## config.mk

```make
export PLATFORM = ihp-sg13g2
export DESIGN_NAME = login_controller
export DESIGN_NICKNAME = d
export VERILOG_FILES = /design/src/rtl/login_controller.sv
export SDC_FILE = /design/constraint.sdc
export NUM_CORES = 1
export LEC_CHECK = 0
export BUFFER_PORTS_ARGS = -buffer_cell sg13g2_buf_4
export CELL_PAD_IN_SITES_DETAIL_PLACEMENT = 0
export CELL_PAD_IN_SITES_GLOBAL_PLACEMENT = 1
export CORE_MARGIN = 22
export CORE_UTILIZATION = 43
export CTS_BUF_LIST = sg13g2_buf_2
export DETAILED_ROUTE_END_ITERATION = 7
export GPL_TIMING_DRIVEN = 1
export HOLD_SLACK_MARGIN = 0.06
export PLACE_DENSITY = 0.79
export SYNTH_ARGS = -nofsm -noshare
export SYNTH_HDL_FRONTEND = slang
export SYNTH_SLANG_ARGS = --single-unit
```

## constraint.sdc

```tcl
create_clock -name clk -period 2.2 [get_ports clk]
set_clock_uncertainty 0.05 [all_clocks]
set_input_delay 0.44 -clock clk [delete_from_list [all_inputs] [get_ports clk]]
set_output_delay 0.44 -clock clk [all_outputs]
set_load 0.1 [all_outputs]
```

## src/rtl/login_controller.sv

```systemverilog
// Session front-end for the authenticator: card latch, decimal PIN assembly,
// retry limit with a per-account lock, entry timeout and session grant.
//
// state  | meaning
// IDLE   | waiting for card_in
// LOOKUP | one cycle, authenticator resolves acc_num
// ENTRY  | collecting keypad digits, timeout running
// CHECK  | one cycle, authenticator compares pin
// ACTIVE | authenticated session granted downstream
// EJECT  | one-cycle card return pulse
module login_controller #(
   parameter int MAX_ATTEMPTS   = 3,
   parameter int PIN_DIGITS     = 4,
   parameter int TIMEOUT_CYCLES = 1000
) (
   input  logic        clk,
   input  logic        rst_n,
   input  logic        card_in,
   input  logic [3:0]  card_acc_num,
   input  logic        digit_valid,
   input  logic [3:0]  digit,
   input  logic        clear,
   input  logic        cancel,
   input  logic        logout,
   input  logic        acc_found_stat,
   input  logic        acc_auth_stat,
   input  logic [3:0]  acc_index_in,
   output logic [3:0]  acc_num,
   output logic [15:0] pin,
   output logic        session_active,
   output logic [3:0]  session_acc_index,
   output logic [1:0]  attempts_left,
   output logic        eject,
   output logic [2:0]  err_code,
   output logic [2:0]  state
);

   localparam int CNT_W = $clog2(PIN_DIGITS + 1);
   localparam int TMR_W = $clog2(TIMEOUT_CYCLES + 1);

   typedef enum logic [2:0] {
      IDLE   = 3'd0,
      LOOKUP = 3'd1,
      ENTRY  = 3'd2,
      CHECK  = 3'd3,
      ACTIVE = 3'd4,
      EJECT  = 3'd5
   } state_t;

   state_t             state_q, state_nxt;
   logic [3:0]         acc_q, acc_nxt;
   logic [15:0]        pin_q, pin_nxt;
   logic [3:0]         idx_q, idx_nxt;
   logic [1:0]         att_q, att_nxt;
   logic [2:0]         err_q, err_nxt;
   logic [CNT_W-1:0]   cnt_q, cnt_nxt;
   logic [TMR_W-1:0]   tmr_q, tmr_nxt;
   logic [15:0]        lock_q, lock_nxt;

   always_ff @(posedge clk) begin
      if (!rst_n) begin
         state_q <= IDLE;
         acc_q   <= '0;
         pin_q   <= '0;
         idx_q   <= '0;
         att_q   <= 2'(MAX_ATTEMPTS);
         err_q   <= '0;
         cnt_q   <= '0;
         tmr_q   <= '0;
         lock_q  <= '0;
      end else begin
         state_q <= state_nxt;
         acc_q   <= acc_nxt;
         pin_q   <= pin_nxt;
         idx_q   <= idx_nxt;
         att_q   <= att_nxt;
         err_q   <= err_nxt;
         cnt_q   <= cnt_nxt;
         tmr_q   <= tmr_nxt;
         lock_q  <= lock_nxt;
      end
   end

   always_comb begin
      state_nxt = state_q;
      acc_nxt   = acc_q;
      pin_nxt   = pin_q;
      idx_nxt   = idx_q;
      att_nxt   = att_q;
      err_nxt   = err_q;
      cnt_nxt   = cnt_q;
      tmr_nxt   = tmr_q;
      lock_nxt  = lock_q;
      case (state_q)
         IDLE: begin
            if (card_in) begin
               acc_nxt = card_acc_num;
               err_nxt = 3'd0;
               if (lock_q[card_acc_num]) begin
                  state_nxt = EJECT;
                  err_nxt   = 3'd3;
               end else begin
                  state_nxt = LOOKUP;
               end
            end
         end
         LOOKUP: begin
            if (!acc_found_stat) begin
               state_nxt = EJECT;
               err_nxt   = 3'd1;
            end else begin
               state_nxt = ENTRY;
               pin_nxt   = '0;
               cnt_nxt   = '0;
               att_nxt   = 2'(MAX_ATTEMPTS);
               tmr_nxt   = '0;
            end
         end
         ENTRY: begin
            if (cancel) begin
               state_nxt = EJECT;
               err_nxt   = 3'd5;
            end else if (clear) begin
               pin_nxt = '0;
               cnt_nxt = '0;
               tmr_nxt = '0;
            end else if (digit_valid && digit <= 4'd9) begin
               pin_nxt = pin_q * 16'd10 + {12'd0, digit};
               cnt_nxt = cnt_q + 1'b1;
               tmr_nxt = '0;
               if (cnt_q == CNT_W'(PIN_DIGITS - 1))
                  state_nxt = CHECK;
            end else if (tmr_q == TMR_W'(TIMEOUT_CYCLES - 1)) begin
               state_nxt = EJECT;
               err_nxt   = 3'd4;
            end else begin
               tmr_nxt = tmr_q + 1'b1;
            end
         end
         CHECK: begin
            if (acc_auth_stat) begin
               state_nxt = ACTIVE;
               idx_nxt   = acc_index_in;
               err_nxt   = 3'd0;
            end else begin
               att_nxt = att_q - 1'b1;
               if (att_q == 2'd1) begin
                  lock_nxt[acc_q] = 1'b1;
                  state_nxt       = EJECT;
                  err_nxt         = 3'd3;
               end else begin
                  state_nxt = ENTRY;
                  err_nxt   = 3'd2;
                  pin_nxt   = '0;
                  cnt_nxt   = '0;
                  tmr_nxt   = '0;
               end
            end
         end
         ACTIVE: begin
            if (logout || cancel)
               state_nxt = EJECT;
         end
         EJECT: begin
            pin_nxt   = '0;
            state_nxt = IDLE;
         end
         default: state_nxt = IDLE;
      endcase
   end

   assign acc_num           = acc_q;
   assign pin               = pin_q;
   assign session_active    = (state_q == ACTIVE);
   assign session_acc_index = idx_q;
   assign attempts_left     = att_q;
   assign eject             = (state_q == EJECT);
   assign err_code          = err_q;
   assign state             = state_q;

endmodule

```

==> results of run 1 <==
## power by group through the flow
stage / sequential (mW) / clock (mW) / combinational [mW]
2_1_floorplan: 1.87 / 0 / 0.580
3_3_place_gp: 1.67 / 0 / 1.05
3_5_place_dp: 1.67 / 0 / 1.05
4_1_cts: 1.64 / 0.557 / 1.05
5_1_grt: 1.64 / 0.610 / 1.14
6_report: 1.64 / 0.548 / 1.05
## what timing repair did
item	4_1_cts	5_1_grt
endpoints found under the setup margin	0	2
hold endpoints to repair	0	0
resized for setup	0	5
setup buffers	0	12
## metrics by stage
stage                     cells  utilization, %  instance area (um2)  total power [mW]  setup TNS, ps
final                       796           51.77                10220             3.241              0
after global routing        796           51.77                10220             3.396         -38.66
after CTS                   784           51.15                10100             3.253              0
after detailed placement    752           49.73                 9816             2.720              0
after global placement      752           49.73                 9816             2.714              0
after floorplan             682               -                 9054             2.449              0
## worst max path at each step
stage	start	depth (start not counted)	end	slack, ps
global placement	digit[1]	12	pin[15]$_SDFFE_PN0P_	80
CTS	pin[4]$_SDFFE_PN0P_	12	pin[15]$_SDFFE_PN0P_	60
floorplan	pin[10]$_SDFFE_PN0P_	11	pin[15]$_SDFFE_PN0P_	70
detailed placement	digit[1]	12	pin[15]$_SDFFE_PN0P_	40
finish	pin[6]$_SDFFE_PN0P_	13	pin[15]$_SDFFE_PN0P_	120
global route	pin[6]$_SDFFE_PN0P_	13	pin[15]$_SDFFE_PN0P_	-40
## kinds of logic (layout without fill, tap and decap cells)
logic type | count (synthesis) | count (layout) | synth area share, %
compound gates | 147 | 147 | 16.93
xor+xnor | 38 | 38 | 6.414
other cells | 1 | 61 | 0.08440
simple gates | 287 | 287 | 29.31
mux | 17 | 17 | 4.747
flops | 61 | 61 | 34.75
buf+inv | 71 | 185 | 7.764
## metal layers
layer / up-vias / track usage [%]
Metal5: - / 0
Metal2: 2101 / 18.75
Metal4: 0 / 0.1061
Metal3: 99 / 9.844
Metal1: 2470 / -
## area by class of cell
type | count | area (um2)
sequential | 61 | 3006
fill | 1202 | 9518
tie | 61 | 442.7
inverter | 20 | 108.9
clock inverter | 3 | 16.33
timing repair buffer | 133 | 1428
clock buffer | 29 | 263.1
multi-input combinational | 489 | 4953
## registers in the layout, summed over array words and instances (netlist names), 3 cells and up
register,flops
state,3
tmr_q,10
err_code,3
lock_q,16
acc_num,4
cnt_q,3
pin,16
session_acc_index,4
## cell usage after synthesis, drive strengths merged
| master | number | area (um2) |
|---|---|---|
| a221oi | 9 | 130.6 |
| nand3b | 3 | 38.10 |
| xnor2 | 30 | 435.5 |
| nand2 | 45 | 326.6 |
| nand3 | 28 | 254.0 |
| o21ai | 50 | 453.6 |
| and3 | 4 | 50.80 |
| nor4 | 7 | 87.09 |
| mux2 | 12 | 217.7 |
| nor2 | 80 | 584.2 |
| or3 | 10 | 127.0 |
| dfrbpq | 61 | 2988 |
| or2 | 12 | 108.9 |
| and4 | 1 | 14.52 |
| a21oi | 58 | 531.6 |
| buf | 51 | 558.8 |
| a22oi | 22 | 238.7 |
| mux4 | 5 | 190.5 |
| or4 | 3 | 43.55 |
| tiehi | 1 | 7.258 |
| inv | 20 | 108.9 |
| nand2b | 21 | 190.5 |
| nor3 | 19 | 179.6 |
| nand4 | 10 | 108.9 |
| xor2 | 8 | 116.1 |
| and2 | 24 | 217.7 |
| nor2b | 20 | 188.7 |
| a21o | 8 | 101.6 |
## worst reg2reg max path, delay by kind of cell (launching register included)
kind	cells	stage delay, ps
AOI/OAI and AO/OA	1	120
buffers and inverters	2	240
and+or+nand+nor	10	1320
DFF	1	240
==> run metrics, run 1 <==
failing checks=max-fanout violations; # diodes=0; vias in the first global route=4571; antenna-violating nets left=0; Relative slew margins=84.67%; worst hold slack=232.4 ps; initial antenna violation count=0; Setup Slack @ Placement=37.66 ps; CP Max Fanout=8; Clock Sink Count=61; via count=4670; Synth cell types=37; routed wl Metal4=485 um; crit path kind=register to register; hold endpoint=session_acc_index[2]$_SDFFE_PN0P_; Comb pwr share=32.5%; minimum clock period=2082 ps; core area=19740 um2; GRT overflow=0; Max stage delay on crit path=290 ps; most frequent cells in the layout=nor2_1 (79), buf_1 (67), tiehi (61), a21oi_1 (57), buf_4 (55); warning count from the yosys run=1; Max Freq=480.2 MHz; max-fanout violation count=1; depth of the worst hold-timing path=3; most common cell after layout, fill and taps aside=nor2_1; Slowest-stage cell, CP=or4_1; row count=37; post-route Metal2 wirelength=9857 um; CTS Buf Count=17; synthesis-to-layout area growth=18.82%; worst path buffer plus inverter count=2; CTS Hold Bufs=0; Tap Cells=0; nets=804; worst-skew pair later-pin latency=330 ps; Die ar.=34380 um2; Slew Limit Fails=0; Starting Density=43.57%; CTS tree=built; post-synthesis sequential area ratio=34.75%; critical path endpoint category=register; P_leak=634.1 nW; Die Height=185.4 um; class of the worst hold path=primary input to register; Highest Signal Layer=Metal4; Hold Fails Final Rpt=0; Ports=55; total track usage=6.904%; crit-path leading delay family=simple AND/OR/NAND/NOR gates; DRT iter0 DRCs=263; reg2reg end=pin[15]$_SDFFE_PN0P_; setup violators final=0; Worst EP required=2350 ps; drc violations=0; Clock Path Buffers=2; CP arrival=2240 ps; internal power=2.173 mW; Mean Syn Cell Area=13.83 um2; hold path startpoint=acc_index_in[2]; first-pass GRT wire length=27860 um; MaxCap Viol Count=0; Switching Share=32.93%; outcome=complete, but fails checks; maximum number of pins on one net before global-route repair=17; CP cell instances=buf_2, buf_1, nand2b_1, a21oi_1, or3_1, nor2_1, or4_1, nor4_2, nand2b_1, or4_1, nand4_1, or2_1, nand3_1; Clk network pwr share=16.9%; Detailed Routing Iterations Pass 1=4; Die W=185.4 um; DP HPWL=13930 um; final setup margin=117.5 ps; Worst VDD drop=5.083 mV; reg2reg setup slack=120 ps; fraction of layout cells with a size suffix above 1=14.32%; PwrDens=317.2 nW/um2; Worst Tran Pin Value=384.5 ps; H-tree depth=4; Reg clk slew, reported paths=60 ps; R2R Path Start=pin[6]$_SDFFE_PN0P_; R2R depth=13; Flop pwr share=50.6%; mapped cell area=8600 um2; CTS root buf=buf_2; routability cong.=0.5009; Port Buffers=54; vias per std cell=5.867; FF+latch count, synth=61; Setup crit start kind=register; drt wl/cell=21.92 um; crit share post-route=94.66%; final wirelength=17450 um; net switching power=1.067 mW; routed wl Metal3=7107 um; Post-Synthesis Cells=622
(Power assumes the default switching activity.)
==> run 2: changes to the inputs <==
--- a/config.mk
+++ b/config.mk
@@ -5,7 +5,7 @@
 export SDC_FILE = /design/constraint.sdc
 export NUM_CORES = 1
 export LEC_CHECK = 0
-export BUFFER_PORTS_ARGS = -buffer_cell sg13g2_buf_4
+export BUFFER_PORTS_ARGS = -buffer_cell sg13g2_buf_2
 export CELL_PAD_IN_SITES_DETAIL_PLACEMENT = 0
 export CELL_PAD_IN_SITES_GLOBAL_PLACEMENT = 1
 export CORE_MARGIN = 22
==> run 2 against run 1 <==
  * The flow still finishes with violations (max-fanout violations)
  * Sequential share of layout area is 0.95 points higher
  * Final cell count is 0.13% lower
  * Via count is 0.41% higher
  * Flip-flop and latch count stayed put
  * Critical path type unchanged
==> run metrics, run 2 (synthesized netlist as in run 1, its figures left out) <==
Worst EP required=2370 ps; MaxCap Viol Count=0; routability cong.=0.5009; Reg clk slew, reported paths=60 ps; Die W=185.4 um; Top cell by count, worst path=nand4_1; Tap Cells=0; final wirelength=17660 um; Hold Fails Final Rpt=0; Ports=55; crit-path leading delay family=simple AND/OR/NAND/NOR gates; dpl cells=750; Fillers=1198; outcome=complete, but fails checks; most frequent cells in the layout=buf_2 (103), nor2_1 (79), tiehi (61), a21oi_1 (57), buf_1 (56); Setup crit start kind=register; Worst VDD drop=4.327 mV; initial antenna violation count=0; CTS Buf Count=17; Slowest-stage cell, CP=or4_1; total track usage=7.074%; Global Route Metal3 Usage=10.01%; CP cell instances=buf_1, buf_2, or3_1, o21ai_1, a22oi_1, a21oi_1, or4_1, nor4_2, nor2b_2, nand4_1, nand4_1, or2_1, nand3_1; worst path buffer plus inverter count=2; Clock Sink Count=61; # diodes=0; Port Buffers=54; minimum clock period=2067 ps; most common cell after layout, fill and taps aside=buf_2; critical path endpoint category=register; reg2reg setup slack=130 ps; CP arrival=2230 ps; CP Max Fanout=8; R2R Path Start=pin[7]$_SDFFE_PN0P_; DP HPWL=13930 um; Max stage delay on crit path=270 ps; hold endpoint=session_acc_index[1]$_SDFFE_PN0P_; GR Layer Usage Metal4=0%; worst-skew pair later-pin latency=340 ps; synthesis-to-layout area growth=15.11%; vias in the first global route=4585; Max Freq=483.8 MHz; P_leak=648.4 nW; setup TNS=0 ps; maximum number of pins on one net before global-route repair=17; GRT overflow=0; PwrDens=322.0 nW/um2; CTS root buf=buf_2; setup violators final=0; Detailed Routing Iterations Pass 1=4; drt wl/cell=22.22 um; GRT Max-Usage Layer=Metal2; H-tree depth=4; Slew Limit Fails=0; non-filler cells, final=795; crit path kind=register to register; vias per std cell=5.898; via count=4689; reg2reg end=pin[15]$_SDFFE_PN0P_; Die ar.=34380 um2; row count=37; max-fanout violation count=1; GR Layer Usage Metal2=19.42%; failing checks=max-fanout violations; class of the worst hold path=primary input to register; Clock Path Buffers=2; Worst Tran Pin Value=453.1 ps; DRT iter0 DRCs=335; nets=803; antenna-violating nets left=0; first-pass GRT wire length=28120 um; R2R depth=13; hold path startpoint=acc_index_in[1]; Die Height=185.4 um; crit share post-route=93.95%; fraction of layout cells with a size suffix above 1=15.72%; drc violations=0; core area=19740 um2; depth of the worst hold-timing path=3; Relative slew margins=81.93%; Starting Density=43.57%; CTS tree=built
## run 2: what timing repair did
item / in CTS / in global routing
setup buffers: 0 / 13
resized for setup: 0 / 19
hold buffers: 0 / 0
setup endpoints to repair: 0 / 2
endpoints found under the hold margin: 0 / 0
## run 2: layer usage
layer	part of all wire (%)	vias up	wire length [um]
Metal1	-	2469	-
Metal2	57	2082	10020
Metal3	39	138	6959
Metal4	3.8	0	678
Metal5	0	-	0
## run 2: final cells by class
class / instances / area (um2) / share of cell area [%]
timing repair buffer: 132 / 1107 / 11.18
clock buffer: 29 / 263.1 / 2.658
inverter: 20 / 108.9 / 1.100
multi-input combinational: 489 / 4955 / 50.05
tie: 61 / 442.7 / 4.472
clock inverter: 3 / 16.33 / 0.1650
sequential: 61 / 3006 / 30.37
## run 2: metrics by stage
step           utilization [%]  setup WS, ps  area (um2)  power [mW]  hold slack (ps)
3_5_place_dp             47.98         55.36        9469       2.686            225.2
3_3_place_gp             47.98         76.93        9469       2.670            220.9
2_1_floorplan                -         73.25        9054       2.449            211.3
4_1_cts                  49.39         63.26        9749       3.213            184.6
5_1_grt                  50.16        -58.37        9899       3.356            150.3
6_report                 50.16         133.1        9899       3.188            214.4
## run 2: worst max-delay path by stage
stage / start / to / slack, ps / cells after the start
2_1_floorplan: pin[10]$_SDFFE_PN0P_ / pin[15]$_SDFFE_PN0P_ / 70 / 11
3_3_place_gp: digit[1] / pin[15]$_SDFFE_PN0P_ / 80 / 12
3_5_place_dp: digit[1] / pin[15]$_SDFFE_PN0P_ / 60 / 12
4_1_cts: pin[0]$_SDFFE_PN0P_ / pin[15]$_SDFFE_PN0P_ / 60 / 14
5_1_grt: pin[5]$_SDFFE_PN0P_ / pin[15]$_SDFFE_PN0P_ / -60 / 14
6_report: pin[7]$_SDFFE_PN0P_ / pin[15]$_SDFFE_PN0P_ / 130 / 13
## run 2: report_power, final
part / internal [mW] / switching, mW / total [mW]
Sequential: 1.59 / 0.0507 / 1.64
Combinational: 0.289 / 0.730 / 1.02
Clock: 0.257 / 0.274 / 0.532
Total: 2.13 / 1.05 / 3.19
## run 2: worst register-to-register path, stage delays in order, from the launching register on
cell      delay (ps)
dfrbpq_2         230
buf_1            140
buf_2            150
or3_1            100
o21ai_1           50
a22oi_1           90
a21oi_1           80
or4_1            270
nor4_2           230
nor2b_2          190
nand4_1          130
nand4_1           90
or2_1             90
nand3_1           60
==> run 3: changes to the inputs <==
--- a/config.mk
+++ b/config.mk
@@ -15,6 +15,7 @@
 export GPL_TIMING_DRIVEN = 1
 export HOLD_SLACK_MARGIN = 0.06
 export PLACE_DENSITY = 0.79
+export SETUP_SLACK_MARGIN = 0.15
 export SYNTH_ARGS = -nofsm -noshare
 export SYNTH_HDL_FRONTEND = slang
 export SYNTH_SLANG_ARGS = --single-unit
==> run 3 against run 2 <==
  * The run still ends with max-fanout violations unresolved
  * First-iteration DRC count down 16%
  * Global-route usage up 0.11 points
  * Final cell count up 3.8%
  * Sequential power about the same
  * Routed wire length up 3.3%
  * Combinational power about the same
  * Fmax down 4.8%
  * Worst setup slack worse by 100 ps
  * Sequential share of layout area down 0.83 points
  * Non-clock buffer count up 30
  * Total power down 0.42%
  * Count of clock-buffer cells in the layout unchanged
==> run metrics, run 3 (synthesized netlist as in run 1, its figures left out) <==
non-filler cells, final=825; drt wl/cell=22.12 um; total track usage=7.181%; final core utilization=51.60%; Worst Tran Pin Value=402.5 ps; Die Height=185.4 um; DRT iter0 DRCs=282; class of the worst hold path=primary input to register; CTS Buf Count=17; synthesis-to-layout area growth=18.42%; fin area=10180 um2; routed wl Metal3=6763 um; crit share post-route=98.68%; row count=37; Max stage delay on crit path=260 ps; Relative slew margins=83.95%; crit path kind=register to register; setup violators final=0; CTS tree=built; Setup Slack @ Placement=31.49 ps; minimum clock period=2171 ps; crit-path leading delay family=simple AND/OR/NAND/NOR gates; post-route Metal2 wirelength=10560 um; final wirelength=18250 um; Reg clk slew, reported paths=60 ps; antenna-violating nets left=0; Hold Fails Final Rpt=0; most frequent cells in the layout=buf_2 (104), buf_1 (81), nor2_1 (78), tiehi (61), a21oi_1 (57); Clock Path Buffers=2; Slowest-stage cell, CP=or4_1; Detailed Routing Iterations Pass 1=4; CTS root buf=buf_2; CP cell instances=buf_2, xor2_1, nand3_1, nand3_1, mux2_1, or4_1, nor4_2, buf_1, nor2b_2, buf_2, buf_2, xnor2_1, a22oi_1, nor2_1; DP Area=9477 um2; most common cell after layout, fill and taps aside=buf_2; vias per std cell=5.870; H-tree depth=4; critical path endpoint category=register; worst-skew pair later-pin latency=340 ps; RSZ-0062 raised after global routing=true; CP arrival=2330 ps; routed wl Metal4=918 um; dpl cells=750; nets=833; failing checks=max-fanout violations; worst hold slack=231.6 ps; GRT overflow=0; Tot Pwr=3.175 mW; outcome=complete, but fails checks; initial antenna violation count=0; fraction of layout cells with a size suffix above 1=16.12%; Clock Sink Count=61; Highest Signal Layer=Metal4; P_leak=629.8 nW; MaxCap Viol Count=0; Setup crit start kind=register; maximum number of pins on one net before global-route repair=17; core area=19740 um2; Top cell by count, worst path=buf_2; Max Freq=460.6 MHz; Slew Limit Fails=0; PwrDens=311.7 nW/um2; Starting Density=43.57%; Worst VDD drop=5.411 mV; Die ar.=34380 um2; Tap Cells=0; Worst EP required=2360 ps; routability cong.=0.4969; drc violations=0; DP HPWL=14070 um; # diodes=0; CP Max Fanout=6; Die W=185.4 um; via count=4843; worst path buffer plus inverter count=4; Ports=55; final setup margin=29.04 ps; Port Buffers=54; first-pass GRT wire length=28700 um; setup TNS=0 ps; Fillers=1204; max-fanout violation count=1; vias in the first global route=4673
[run 3: cell count changes in the layout (fill, tap and decap cells not counted), sizes merged]
cell  change
buf      +30
[run 3: power breakdown]
part           total (mW)  switching [mW]  internal, mW
clock network       0.535           0.277         0.257
registers            1.64          0.0547          1.59
logic               0.998           0.713         0.285
total                3.17            1.05          2.13
[run 3: path summary, 6_finish.rpt]
| kind | from | end | slack, ps | depth (start not counted) |
|---|---|---|---|---|
| setup / recovery | pin[8]$_SDFFE_PN0P_ | pin[13]$_SDFFE_PN0P_ | 30 | 14 |
| hold / removal | acc_index_in[0] | session_acc_index[0]$_SDFFE_PN0P_ | 230 | 3 |
| setup reg to reg | pin[8]$_SDFFE_PN0P_ | pin[13]$_SDFFE_PN0P_ | 30 | 14 |
| hold reg to reg | lock_q[11]$_SDFFE_PN0P_ | lock_q[11]$_SDFFE_PN0P_ | 240 | 2 |
[run 3: tightest hold or removal path: stages]
cell and delay, ps:
buf_2 60, nand2_1 30, a21oi_1 50
[run 3: repair_timing]
| action | 4_1_cts | 5_1_grt |
|---|---|---|
| pin swaps | 17 | 16 |
| gates resized for setup | 14 | 13 |
| hold buffers | 0 | 0 |
| setup endpoints to repair | 2 | 4 |
| setup buffers | 26 | 17 |
[run 3: final cells by class]
| class | instances | area (um2) | area share [%] |
|---|---|---|---|
| multi-input combinational | 489 | 4962 | 48.73 |
| sequential | 61 | 3008 | 29.54 |
| timing repair buffer | 162 | 1383 | 13.58 |
| tie | 61 | 442.7 | 4.347 |
| clock buffer | 29 | 263.1 | 2.583 |
| inverter | 20 | 108.9 | 1.069 |
| clock inverter | 3 | 16.33 | 0.1603 |
[run 3: routing by layer]
| metal | GRT usage [%] | vias up |
|---|---|---|
| Metal1 | - | 2524 |
| Metal4 | 0.2123 | 0 |
| Metal3 | 9.447 | 167 |
| Metal5 | 0 | - |
| Metal2 | 20.43 | 2152 |
